==> config.mk <==
export PLATFORM = asap7
export DESIGN_NAME = ras_ctrl
export DESIGN_NICKNAME = d
export VERILOG_FILES = /design/src/rtl/ras_ctrl.sv
export SDC_FILE = /design/constraint.sdc
export NUM_CORES = 1
export LEC_CHECK = 0
export ABC_AREA = 1
export BUFFER_PORTS_ARGS = -buffer_cell BUFx2_ASAP7_75t_R
export CAP_MARGIN = 40
export CORE_MARGIN = 2.5
export CORE_UTILIZATION = 62
export CORNER = TC
export CTS_CLUSTER_DIAMETER = 10
export CTS_CLUSTER_SIZE = 28
export DETAILED_ROUTE_END_ITERATION = 16
export PLACE_DENSITY = 0.86
export SLEW_MARGIN = 20
export SYNTH_ARGS = -nofsm -noshare
export SYNTH_HDL_FRONTEND = slang
export SYNTH_SLANG_ARGS = --single-unit
==> constraint.sdc <==
# times in ps, capacitances in fF
create_clock -name clk -period 465 [get_ports clk]
set_input_delay 93 -clock clk [delete_from_list [all_inputs] [get_ports clk]]
set_output_delay 93 -clock clk [all_outputs]
set_load 10 [all_outputs]
==> src/rtl/ras_ctrl.sv <==
`default_nettype none
// ============================================================================
//  Module   : ras_ctrl
//  Purpose  : Return-address-stack controller with speculative IF push/pop and
//             flush-time pointer rollback. Optional counters: RAS_STATS_EN.
//  Revision : 1.0  initial release
// ============================================================================
module ras_ctrl #(
    parameter int DEPTH = 8,
    parameter int AW    = 3
) (
    input  logic          clk,
    input  logic          rst_n,
    input  logic          PL_stall,
    input  logic          PL_flush,
    input  logic          RAS_push,
    input  logic          RAS_pop,
    input  logic [31:0]   push_data,
    input  logic          RAS_rollback_pop_id,
    input  logic          RAS_rollback_push_id,
    input  logic          RAS_rollback_push_ex,
    output logic [31:0]   top_data,
    output logic          top_valid,
    output logic [AW:0]   cnt,
    output logic [15:0]   stat_ovf,
    output logic [15:0]   stat_udf
);

    localparam logic [AW:0]          C_DEPTH_CNT = (AW+1)'(DEPTH);
    localparam logic signed [AW+2:0] C_DEPTH_S   = (AW+3)'(DEPTH);
    localparam logic [AW-1:0]        C_ONE_PTR   = AW'(1);

    logic [31:0]  r_mem [DEPTH];
    logic [AW-1:0] r_tos;
    logic [AW:0]   r_cnt;

    logic [AW-1:0] w_tos_m1;
    logic [AW-1:0] w_tos_nxt;
    logic [AW:0]   w_cnt_nxt;
    logic          w_wr_en;
    logic [AW-1:0] w_wr_addr;
    logic          w_if_act;
    logic signed [AW+2:0] w_cnt_roll;

    assign w_tos_m1  = r_tos - C_ONE_PTR;
    assign top_data  = r_mem[w_tos_m1];
    assign top_valid = (r_cnt != '0);
    assign cnt       = r_cnt;
    assign w_if_act  = !PL_flush && !PL_stall;

    // Rollback delta is -2..+1, so a signed sum wide enough for cnt-2 and cnt+1.
    assign w_cnt_roll = $signed({2'b00, r_cnt})
                      + $signed({{(AW+2){1'b0}}, RAS_rollback_pop_id})
                      - $signed({{(AW+2){1'b0}}, RAS_rollback_push_id})
                      - $signed({{(AW+2){1'b0}}, RAS_rollback_push_ex});

    always_comb begin
        w_tos_nxt = r_tos;
        w_cnt_nxt = r_cnt;
        w_wr_en   = 1'b0;
        w_wr_addr = r_tos;
        if (PL_flush) begin
            w_tos_nxt = r_tos
                      + {{(AW-1){1'b0}}, RAS_rollback_pop_id}
                      - {{(AW-1){1'b0}}, RAS_rollback_push_id}
                      - {{(AW-1){1'b0}}, RAS_rollback_push_ex};
            if (w_cnt_roll < 0)
                w_cnt_nxt = '0;
            else if (w_cnt_roll > C_DEPTH_S)
                w_cnt_nxt = C_DEPTH_CNT;
            else
                w_cnt_nxt = w_cnt_roll[AW:0];
        end else if (!PL_stall) begin
            if (RAS_push && RAS_pop && (r_cnt != '0)) begin
                // Return-then-call: replace the top in place.
                w_wr_en   = 1'b1;
                w_wr_addr = w_tos_m1;
            end else if (RAS_push) begin
                w_wr_en   = 1'b1;
                w_wr_addr = r_tos;
                w_tos_nxt = r_tos + C_ONE_PTR;
                if (r_cnt != C_DEPTH_CNT)
                    w_cnt_nxt = r_cnt + 1'b1;
            end else if (RAS_pop && (r_cnt != '0)) begin
                w_tos_nxt = w_tos_m1;
                w_cnt_nxt = r_cnt - 1'b1;
            end
        end
    end

    always_ff @(posedge clk or negedge rst_n) begin
        if (!rst_n) begin
            for (int i = 0; i < DEPTH; i++)
                r_mem[i] <= '0;
            r_tos <= '0;
            r_cnt <= '0;
        end else begin
            if (w_wr_en)
                r_mem[w_wr_addr] <= push_data;
            r_tos <= w_tos_nxt;
            r_cnt <= w_cnt_nxt;
        end
    end

`ifdef RAS_STATS_EN
    logic [15:0] r_stat_ovf;
    logic [15:0] r_stat_udf;
    logic        w_ovf_evt;
    logic        w_udf_evt;

    assign w_ovf_evt = w_if_act && RAS_push && !RAS_pop && (r_cnt == C_DEPTH_CNT);
    assign w_udf_evt = w_if_act && RAS_pop && !RAS_push && (r_cnt == '0);

    always_ff @(posedge clk or negedge rst_n) begin
        if (!rst_n) begin
            r_stat_ovf <= '0;
            r_stat_udf <= '0;
        end else begin
            if (w_ovf_evt && (r_stat_ovf != 16'hFFFF))
                r_stat_ovf <= r_stat_ovf + 16'd1;
            if (w_udf_evt && (r_stat_udf != 16'hFFFF))
                r_stat_udf <= r_stat_udf + 16'd1;
        end
    end

    assign stat_ovf = r_stat_ovf;
    assign stat_udf = r_stat_udf;
`else
    logic w_unused;
    assign w_unused = w_if_act;
    assign stat_ovf = 16'h0000;
    assign stat_udf = 16'h0000;
`endif

endmodule
`default_nettype wire
* Yosys cells after proc, flatten, opt, wreduce, memory -nomap -nowiden
Index checks and enable logic that the tools add are counted.
Operators by class: reductions and logical operators 8, $add $sub $neg 10, bitwise logic cells 2, equal/unequal tests 4, mux-type cells 26, magnitude comparators 5
Operator list (count):
- bitwise mux 256 bit | 1
- binary-select mux 32 bit (select 3 bit) | 1
- demux 32 bit (select 3 bit) | 1
- two-way mux 32 bit | 3
- two-way mux 4 bit | 8
- two-way mux 3 bit | 8
- >= comparator 4 bit (second input constant) | 2
- inverter 3 -> 4 bit | 2
- greater-than comparator 6 x 5 -> 1 bit (second input constant) | 1
- < comparator 6 x 1 -> 1 bit (second input constant) | 1
- subtractor 3 x 1 -> 3 bit | 2
- subtractor 5 x 1 -> 6 bit | 1
- subtractor 6 x 2 -> 6 bit | 1
- adder 4 x 1 -> 5 bit | 1
- adder 4 x 1 -> 4 bit (second input constant) | 1
- logical AND 1 bit | 4
- < comparator 4 x 1 -> 1 bit (second input constant) | 1
- two-way mux 1 bit | 4
- inequality test 4 bit (second input constant) | 1
- AND reduction 4 bit | 1
- nonzero test 4 bit | 1
- subtractor 4 x 1 -> 4 bit (second input constant) | 1
- adder 3 x 1 -> 3 bit | 1
- adder 3 x 1 -> 3 bit (second input constant) | 1
- other kinds (6) | 6
Storage, ports and cells: input port bits 41, flip-flop bits (word level) 263, logic and storage cells 65, output and inout bits 69

* Depth between registers and ports, before layout
Gate-level depths: netlist (run 1).
depth in word-level cells 11, depth in mapped cells 12, gate-level depth less buffers 12

* Worst setup path before layout (run 1)
No wires, ideal clock.
path type register -> output, start point register r_tos[0], end point output top_data[10], cell stages (with the launch flop) 9, path buffers 4, setup slack 51.8 ps, data required time 372.0 ps, data arrival time 320.2 ps, path through DFFASRHQNx1 > BUFx2 > INVx1 > BUFx2 > BUFx2 > BUFx2 > AOI22x1 > AOI22x1 > AOI22x1
On the way: longest elaborated chain between the ends 5
Ends and longest elaborated chain:
- from (decl) | line 34 | logic [AW-1:0] r_tos;
- from (signal assigned) | line 100 | r_tos <= w_tos_nxt;
- subtractor 3 x 1 -> 3 bit | line 45 | assign w_tos_m1 = r_tos - C_ONE_PTR;
- inverter 3 -> 4 bit (not written as such) | line 46 | assign top_data = r_mem[w_tos_m1];
- binary-select mux 32 bit (select 3 bit) | line 46
- two-way mux 32 bit (not written as such) (2 in a row) | line 46
- to (decl) | line 22 | output logic [31:0] top_data,
No other way between the ends. The select of a mux whose other input is x is not followed.

* Worst setup path in the final report (run 1)
start point register r_tos[1], end point output top_data[18]
The elaborated chain is that of the path after synthesis.

==> results of run 1 <==
area by class of cell:
type | instances | share of cell area
clock buffer | 16 | 0.00885
timing repair buffer | 176 | 0.0801
sequential | 263 | 0.338
multi-input combinational | 1131 | 0.463
timing repair inverter | 4 | 0.00203
inverter | 281 | 0.0439
tie | 295 | 0.0438
clock inverter | 8 | 0.00588
tap | 150 | 0.0148
repair_timing:
action	4_1_cts	5_1_grt
endpoints found under the setup margin	32	32
pin swaps	12	28
gates cloned	8	3
endpoints found under the hold margin	0	4
gates resized for setup	119	47
setup buffers	23	10
hold buffers	0	2
stage by stage:
step,std cells,util,hold WS (ps)
after floorplan,2184,-,64.0
after global placement,2253,0.669,65.6
after detailed placement,2253,0.669,66.2
after CTS,2308,0.696,19.3
after global routing,2324,0.706,20.4
final,2324,0.706,23.7
cell usage in the layout (no fill, tap or decap), types with 4 or more instances in the layout:
cell and count:
OA22x2 6, BUFx6f 70, INVx1 271, BUFx10 10, DFFASRHQNx1 263, OAI21x1 288, AOI22x1 59, BUFx12f 7
AOI21x1 19, AO22x2 5, NOR2x1 23, NAND3x1 258, XNOR2x2 4, CKINVDCx8 4, INVx4 4, NAND2x1 297
OA21x2 37, TIEHIx1 263, NOR2x2 4, AO22x1 44, AND2x2 6, AO21x1 33, TIELOx1 32, BUFx2 46
OA211x2 17, BUFx24 4, NAND2x2 7, XOR2x2 8, BUFx3 30, BUFx8 16
logic make-up after synthesis:
logic type               count (synthesis)  share of synthesized area
AO/OA/AOI/OAI                          513                      0.230
XOR/XNOR                                12                    0.00723
adder cells (fa/ha/maj)                  3                    0.00230
buffers and inverters                  495                      0.114
flip-flops                             263                      0.375
other                                    2                   0.000329
AND/OR/NAND/NOR                        603                      0.271
sequential cells by signal (all words and copies together) (netlist names):
| signal | cells |
|---|---|
| r_mem | 256 |
| cnt | 4 |
| r_tos | 3 |
critical path: stages (launching register included):
cell and delay, ps:
DFFASRHQNx1 81, NAND2x2 29, INVx2 17, BUFx10 34, AO22x1 47, AO21x1 23
OA22x2 28, BUFx6f 24
metal layers:
layer	routed length (µm)	global-route usage	share of wire
M7	0	0	0
M6	2	0	0.00032
M5	218	0.0274	0.035
M4	1040	0.0264	0.17
M3	3210	0.231	0.51
M2	1770	0.242	0.28
power breakdown:
| part | switching (mW) | total (mW) | internal [mW] |
|---|---|---|---|
| Sequential | 0.159 | 1.20 | 1.04 |
| Clock | 0.243 | 0.367 | 0.125 |
| Combinational | 2.29 | 3.62 | 1.33 |
| Total | 2.69 | 5.19 | 2.50 |
how the worst min path moves through the flow:
| stage | startpoint | to | slack [ps] | cells past startpoint |
|---|---|---|---|---|
| after global placement | r_mem[2]$_DFFE_PN0P_ | r_mem[2]$_DFFE_PN0P_ | 66 | 3 |
| after floorplan | r_mem[12]$_DFFE_PN0P_ | r_mem[12]$_DFFE_PN0P_ | 64 | 3 |
| after global routing | rst_n | r_mem[186]$_DFFE_PN0P_ | 20 | 3 |
| after detailed placement | r_mem[121]$_DFFE_PN0P_ | r_mem[121]$_DFFE_PN0P_ | 66 | 3 |
| after CTS | rst_n | r_mem[122]$_DFFE_PN0P_ | 19 | 1 |
| final | rst_n | r_mem[58]$_DFFE_PN0P_ | 24 | 3 |
==> flow_metrics.py, run 1 <==
metrics = {
    "outcome": {
        "status": "finished, violations left",
        "violations": "negative setup slack",
    },
    "synth": {
        "synth_top_area_share": 0.375,
        "yosys_warnings": 1,
        "yosysSeqAreaShare": 0.375,
        "synth-seq-cells": 263,
        "synth-async-reset-ratio": 1.00,
        "yosys.area.top_type": "DFFASRHQNx1",
        "yosys-top-cells-area": "DFFASRHQNx1, NAND3x1, OAI21x1, NAND2x1, INVx1",
        "synth.most_common_cell": "NAND2x1",
        "synthesis.area_um2": 266,
        "ys_top_cells_by_count": "NAND2x1, OAI21x1, INVx1",
        "syn_inst": 1891,
        "synth_ff_type": "DFFASRHQNx1",
        "synth.distinct_cells": 36,
        "postSynthAreaPerCell_um2": 0.141,
    },
    "run": {
        "drv_cap": 0,
    },
    "sta": {
        "finalSetupTns_ps": -544,
        "final.period_utilization": 1.08,
        "finalSetupViolCount": 35,
        "finClkSkew_ps": 7.34,
        "slew_viol_final": 0,
        "grt_setup_unrepaired": "true",
        "finalCriticalPeriod_ps": 503,
        "hold_violations": 0,
        "tightest_slew_ps": 234,
        "fmax_ghz": 1.99,
        "fin_ws_ps": -38.2,
        "maxSlewHeadroom": 0.270,
    },
    "placed_design": {
        "pre_cts_ws_ps": 17.7,
        "dp_hpwl_um": 3670,
        "io_buffers": 77,
        "placement.cell_area_um2": 279,
        "gp_congestion": 0.557,
    },
    "routing": {
        "wl_per_cell_um": 2.69,
        "drt_wl_total_um": 6240,
        "dr.pass1.iters": 4,
        "drc": 0,
        "ant_nets": 0,
        "detailroute.via_count": 18500,
        "viasPerCell": 7.96,
        "dr.first_iter.drc_count": 402,
    },
    "power": {
        "total_power_mw": 5.19,
        "p_leak_nw": 182,
        "ir_drop_mv": 9.84,
        "power_density_nw_per_um2": 17600,
    },
    "critical_path": {
        "cp_data_arrival_time_ps": 410,
        "required_ps": 372,
        "cp-start-kind": "register",
        "reg2regPathDepth": 12,
        "cp_max_fo": 37,
        "crit_end": "top_data[18]",
        "rrSetupSlack_ps": -3,
        "startpoint": "r_tos[1]$_DFFE_PN0P_",
        "crit_type": "reg -> out",
        "r2r_end": "r_mem[238]$_DFFE_PN0P_",
        "r2r-start": "r_tos[1]$_DFFE_PN0P_",
        "crit_path_end_kind": "primary output",
    },
    "cts": {
        "cts_tree": "built",
        "root_buffer": "BUFx4",
        "insertion_delay_ps": 98,
        "htreeDepth": 1,
        "numClockSinks": 263,
        "clock_path_buffers": 3,
        "cts_buffers": 15,
        "clk_pin_slew_ps": 32,
    },
    "floorplan": {
        "dieArea_um2": 661,
        "die_w_um": 25.7,
        "fp.dieH_um": 25.7,
        "start_util": 0.637,
        "std_cell_rows": 75,
        "core_um2": 418,
        "ios": 110,
    },
    "finish": {
        "drive_above_1_share": 0.143,
        "final_nets": 2211,
        "areaGrowthSynthToFinish_pct": 10.8,
        "multiInputGateArea_um2": 136,
        "seq_area_um2": 99.7,
        "num_antenna_cells": 0,
        "final_cell_area_um2": 295,
        "fillerInstances": 1946,
    },
    "global_routing": {
        "grt_start_max_net_pins": 125,
        "grt_pass1_wl_um": 9430,
        "grt_overflow_total": 0,
        "track_usage": 0.109,
        "grt_pass1_vias": 16900,
    },
    "worst_hold_path": {
        "min_path_type": "in -> async",
    },
}
Power figures use the tool's default switching activity.
==> run 2: changes to the inputs <==
--- a/config.mk
+++ b/config.mk
@@ -5,16 +5,15 @@
 export SDC_FILE = /design/constraint.sdc
 export NUM_CORES = 1
 export LEC_CHECK = 0
-export ABC_AREA = 1
 export BUFFER_PORTS_ARGS = -buffer_cell BUFx2_ASAP7_75t_R
 export CAP_MARGIN = 40
 export CORE_MARGIN = 2.5
-export CORE_UTILIZATION = 62
+export CORE_UTILIZATION = 61
 export CORNER = TC
 export CTS_CLUSTER_DIAMETER = 10
 export CTS_CLUSTER_SIZE = 28
 export DETAILED_ROUTE_END_ITERATION = 16
-export PLACE_DENSITY = 0.86
+export PLACE_DENSITY = 0.85
 export SLEW_MARGIN = 20
 export SYNTH_ARGS = -nofsm -noshare
 export SYNTH_HDL_FRONTEND = slang
==> flow_metrics.py, run 2 <==
metrics = {
    "outcome": {
        "status": "finished, violations left",
        "violations": "max-slew violations, negative setup slack",
    },
    "synth": {
        "yosys_warnings": 1,
        "yosysSeqAreaShare": 0.472,
        "syn_inst": 1448,
        "synthesis.area_um2": 211,
        "yosys-top-cells-area": "DFFASRHQNx1, OA21x2, NAND2x1, AO21x1, BUFx2",
        "yosys.area.top_type": "DFFASRHQNx1",
        "synth.most_common_cell": "DFFASRHQNx1",
        "postSynthAreaPerCell_um2": 0.146,
        "synth_top_area_share": 0.472,
        "synth-async-reset-ratio": 1.00,
        "synth-seq-cells": 263,
        "synth_ff_type": "DFFASRHQNx1",
        "synth.distinct_cells": 44,
        "ys_top_cells_by_count": "DFFASRHQNx1, OA21x2, NAND2x1",
    },
    "global_routing": {
        "grt_overflow_total": 0,
        "grt_pass1_wl_um": 7340,
        "grt_start_max_net_pins": 154,
        "grt_pass1_vias": 13300,
        "track_usage": 0.0991,
    },
    "critical_path": {
        "cp_common_cell": "BUFx6f",
        "crit_path_cell_trace": "BUFx6f -> BUFx12f -> OR3x1 -> OA21x2 -> OA211x2 -> AOI21x1 -> BUFx6f",
        "critical_path.max_stage_delay_ps": 65,
        "crit_type": "reg -> out",
        "required_ps": 372,
        "cp-start-kind": "register",
        "rrSetupSlack_ps": 60,
        "slowest_stage": "DFFASRHQNx1",
        "startpoint": "r_tos[1]$_DFFE_PN0P_",
        "cp_max_fo": 42,
        "crit_path_end_kind": "primary output",
        "cp_data_arrival_time_ps": 375,
        "r2r-start": "cnt[1]$_DFFE_PN0P_",
    },
    "worst_hold_path": {
        "min_path_type": "in -> async",
    },
    "cts": {
        "htreeDepth": 1,
        "clock_path_buffers": 3,
        "cts_tree": "built",
        "clk_pin_slew_ps": 29,
        "numClockSinks": 263,
        "cts_buffers": 15,
        "insertion_delay_ps": 95,
        "root_buffer": "BUFx4",
    },
    "floorplan": {
        "start_util": 0.620,
        "dieArea_um2": 558,
        "die_w_um": 23.6,
        "fp.dieH_um": 23.6,
        "core_um2": 341,
        "std_cell_rows": 68,
        "ios": 110,
    },
    "routing": {
        "dr.pass1.iters": 6,
        "dr.first_iter.drc_count": 331,
        "detailroute.via_count": 15000,
        "drt_wl_total_um": 4800,
        "viasPerCell": 8.04,
        "drc": 0,
        "wl_per_cell_um": 2.58,
        "ant_nets": 0,
    },
    "power": {
        "power_density_nw_per_um2": 17300,
        "ir_drop_mv": 5.43,
        "p_leak_nw": 163,
    },
    "finish": {
        "final_nets": 1765,
        "largest_register_ffs": 256,
        "final_cell_mix": "DFFASRHQNx1, TIEHIx1, OA21x2, NAND2x1, INVx1",
        "final_cell_area_um2": 233,
        "largest_register": "r_mem",
        "areaGrowthSynthToFinish_pct": 10.3,
        "drive_above_1_share": 0.327,
        "num_antenna_cells": 0,
    },
    "sta": {
        "finClkSkew_ps": 9.00,
        "fin_ws_ps": -2.59,
        "tightest_slew_ps": 388,
        "grt_setup_unrepaired": "true",
        "hold_violations": 0,
        "finalSetupViolCount": 3,
        "final.period_utilization": 1.01,
        "fmax_ghz": 2.14,
        "maxSlewHeadroom": -0.213,
        "finalCriticalPeriod_ps": 468,
        "finalSetupTns_ps": -4.97,
        "slew_viol_final": 91,
    },
    "placed_design": {
        "gp_congestion": 0.559,
        "io_buffers": 77,
        "placement.cell_area_um2": 224,
        "pre_cts_ws_ps": 10.9,
        "dp_hpwl_um": 2920,
    },
    "run": {
        "drv_cap": 0,
    },
}
-- run 2: layout make-up --
cell class | count | area, µm²
clock buffer | 17 | 2.76
clock inverter | 6 | 1.50
fill | 1703 | 108
inverter | 117 | 5.29
multi-input combinational | 903 | 92.5
sequential | 263 | 99.7
tap | 136 | 3.97
tie | 295 | 12.9
timing repair buffer | 126 | 14.6
-- run 2: logic make-up (layout without fill, tap and decap cells) --
kind of cell,after synthesis,in the layout,synth area share
compound gates,505,505,0.259
fa+ha+maj,3,3,0.00290
simple gates,384,384,0.167
buf+inv,280,266,0.0911
flops,263,263,0.472
xor+xnor,11,11,0.00841
other cells,2,295,0.000414
-- run 2: worst paths after layout --
| path | to | cells after the start |
|---|---|---|
| worst max-delay path | top_data[15] | 7 |
| worst min-delay path | cnt[1]$_DFFE_PN0P_ | 3 |
| worst max register to register | r_mem[148]$_DFFE_PN0P_ | 5 |
| worst min register to register | r_mem[100]$_DFFE_PN0P_ | 2 |
| max in group asynchronous | r_mem[18]$_DFFE_PN0P_ | 4 |
| min in group clk | r_mem[129]$_DFFE_PN0P_ | 2 |
-- run 2: repair_timing --
action                     4_1_cts  5_1_grt
pin swaps                        0        7
hold endpoints to repair         4        4
gates cloned                     2        2
setup buffers                    3        1
hold buffers                     1        1
setup endpoints to repair       32       32
gates resized for setup         64       67
-- run 2: where the power goes --
group / internal [mW] / leakage [nW] / switching (mW)
registers: 1.13 / 48.2 / 0.223
logic: 1.08 / 110 / 1.23
clock network: 0.130 / 5.12 / 0.236
total: 2.34 / 163 / 1.69
-- run 2: routing by layer --
layer	vias up	wire length, µm	share of wire	GRT usage
M4	126	759	0.16	0.0268
M2	8253	1490	0.31	0.231
M1	5212	-	-	-
M7	-	0	0	0
M3	1393	2400	0.50	0.205
M6	0	0	0	0
M5	2	158	0.033	0.0186
-- run 2: worst max-delay path: cells and delay by family (launching register included) --
family | cells | cell delay (ps)
and+or+nand+nor | 1 | 38
DFF | 1 | 65
buffers and inverters | 3 | 79
AOI/OAI and AO/OA | 3 | 74
-- run 2: through the flow --
stage	instances	util	total power, mW	hold slack, ps
3_3_place_gp	1829	0.657	3.46	69.0
6_report	1863	0.684	4.03	21.0
3_5_place_dp	1829	0.657	3.49	68.8
2_1_floorplan	1741	-	3.21	67.4
4_1_cts	1858	0.675	3.91	1.64
5_1_grt	1863	0.684	4.14	14.8
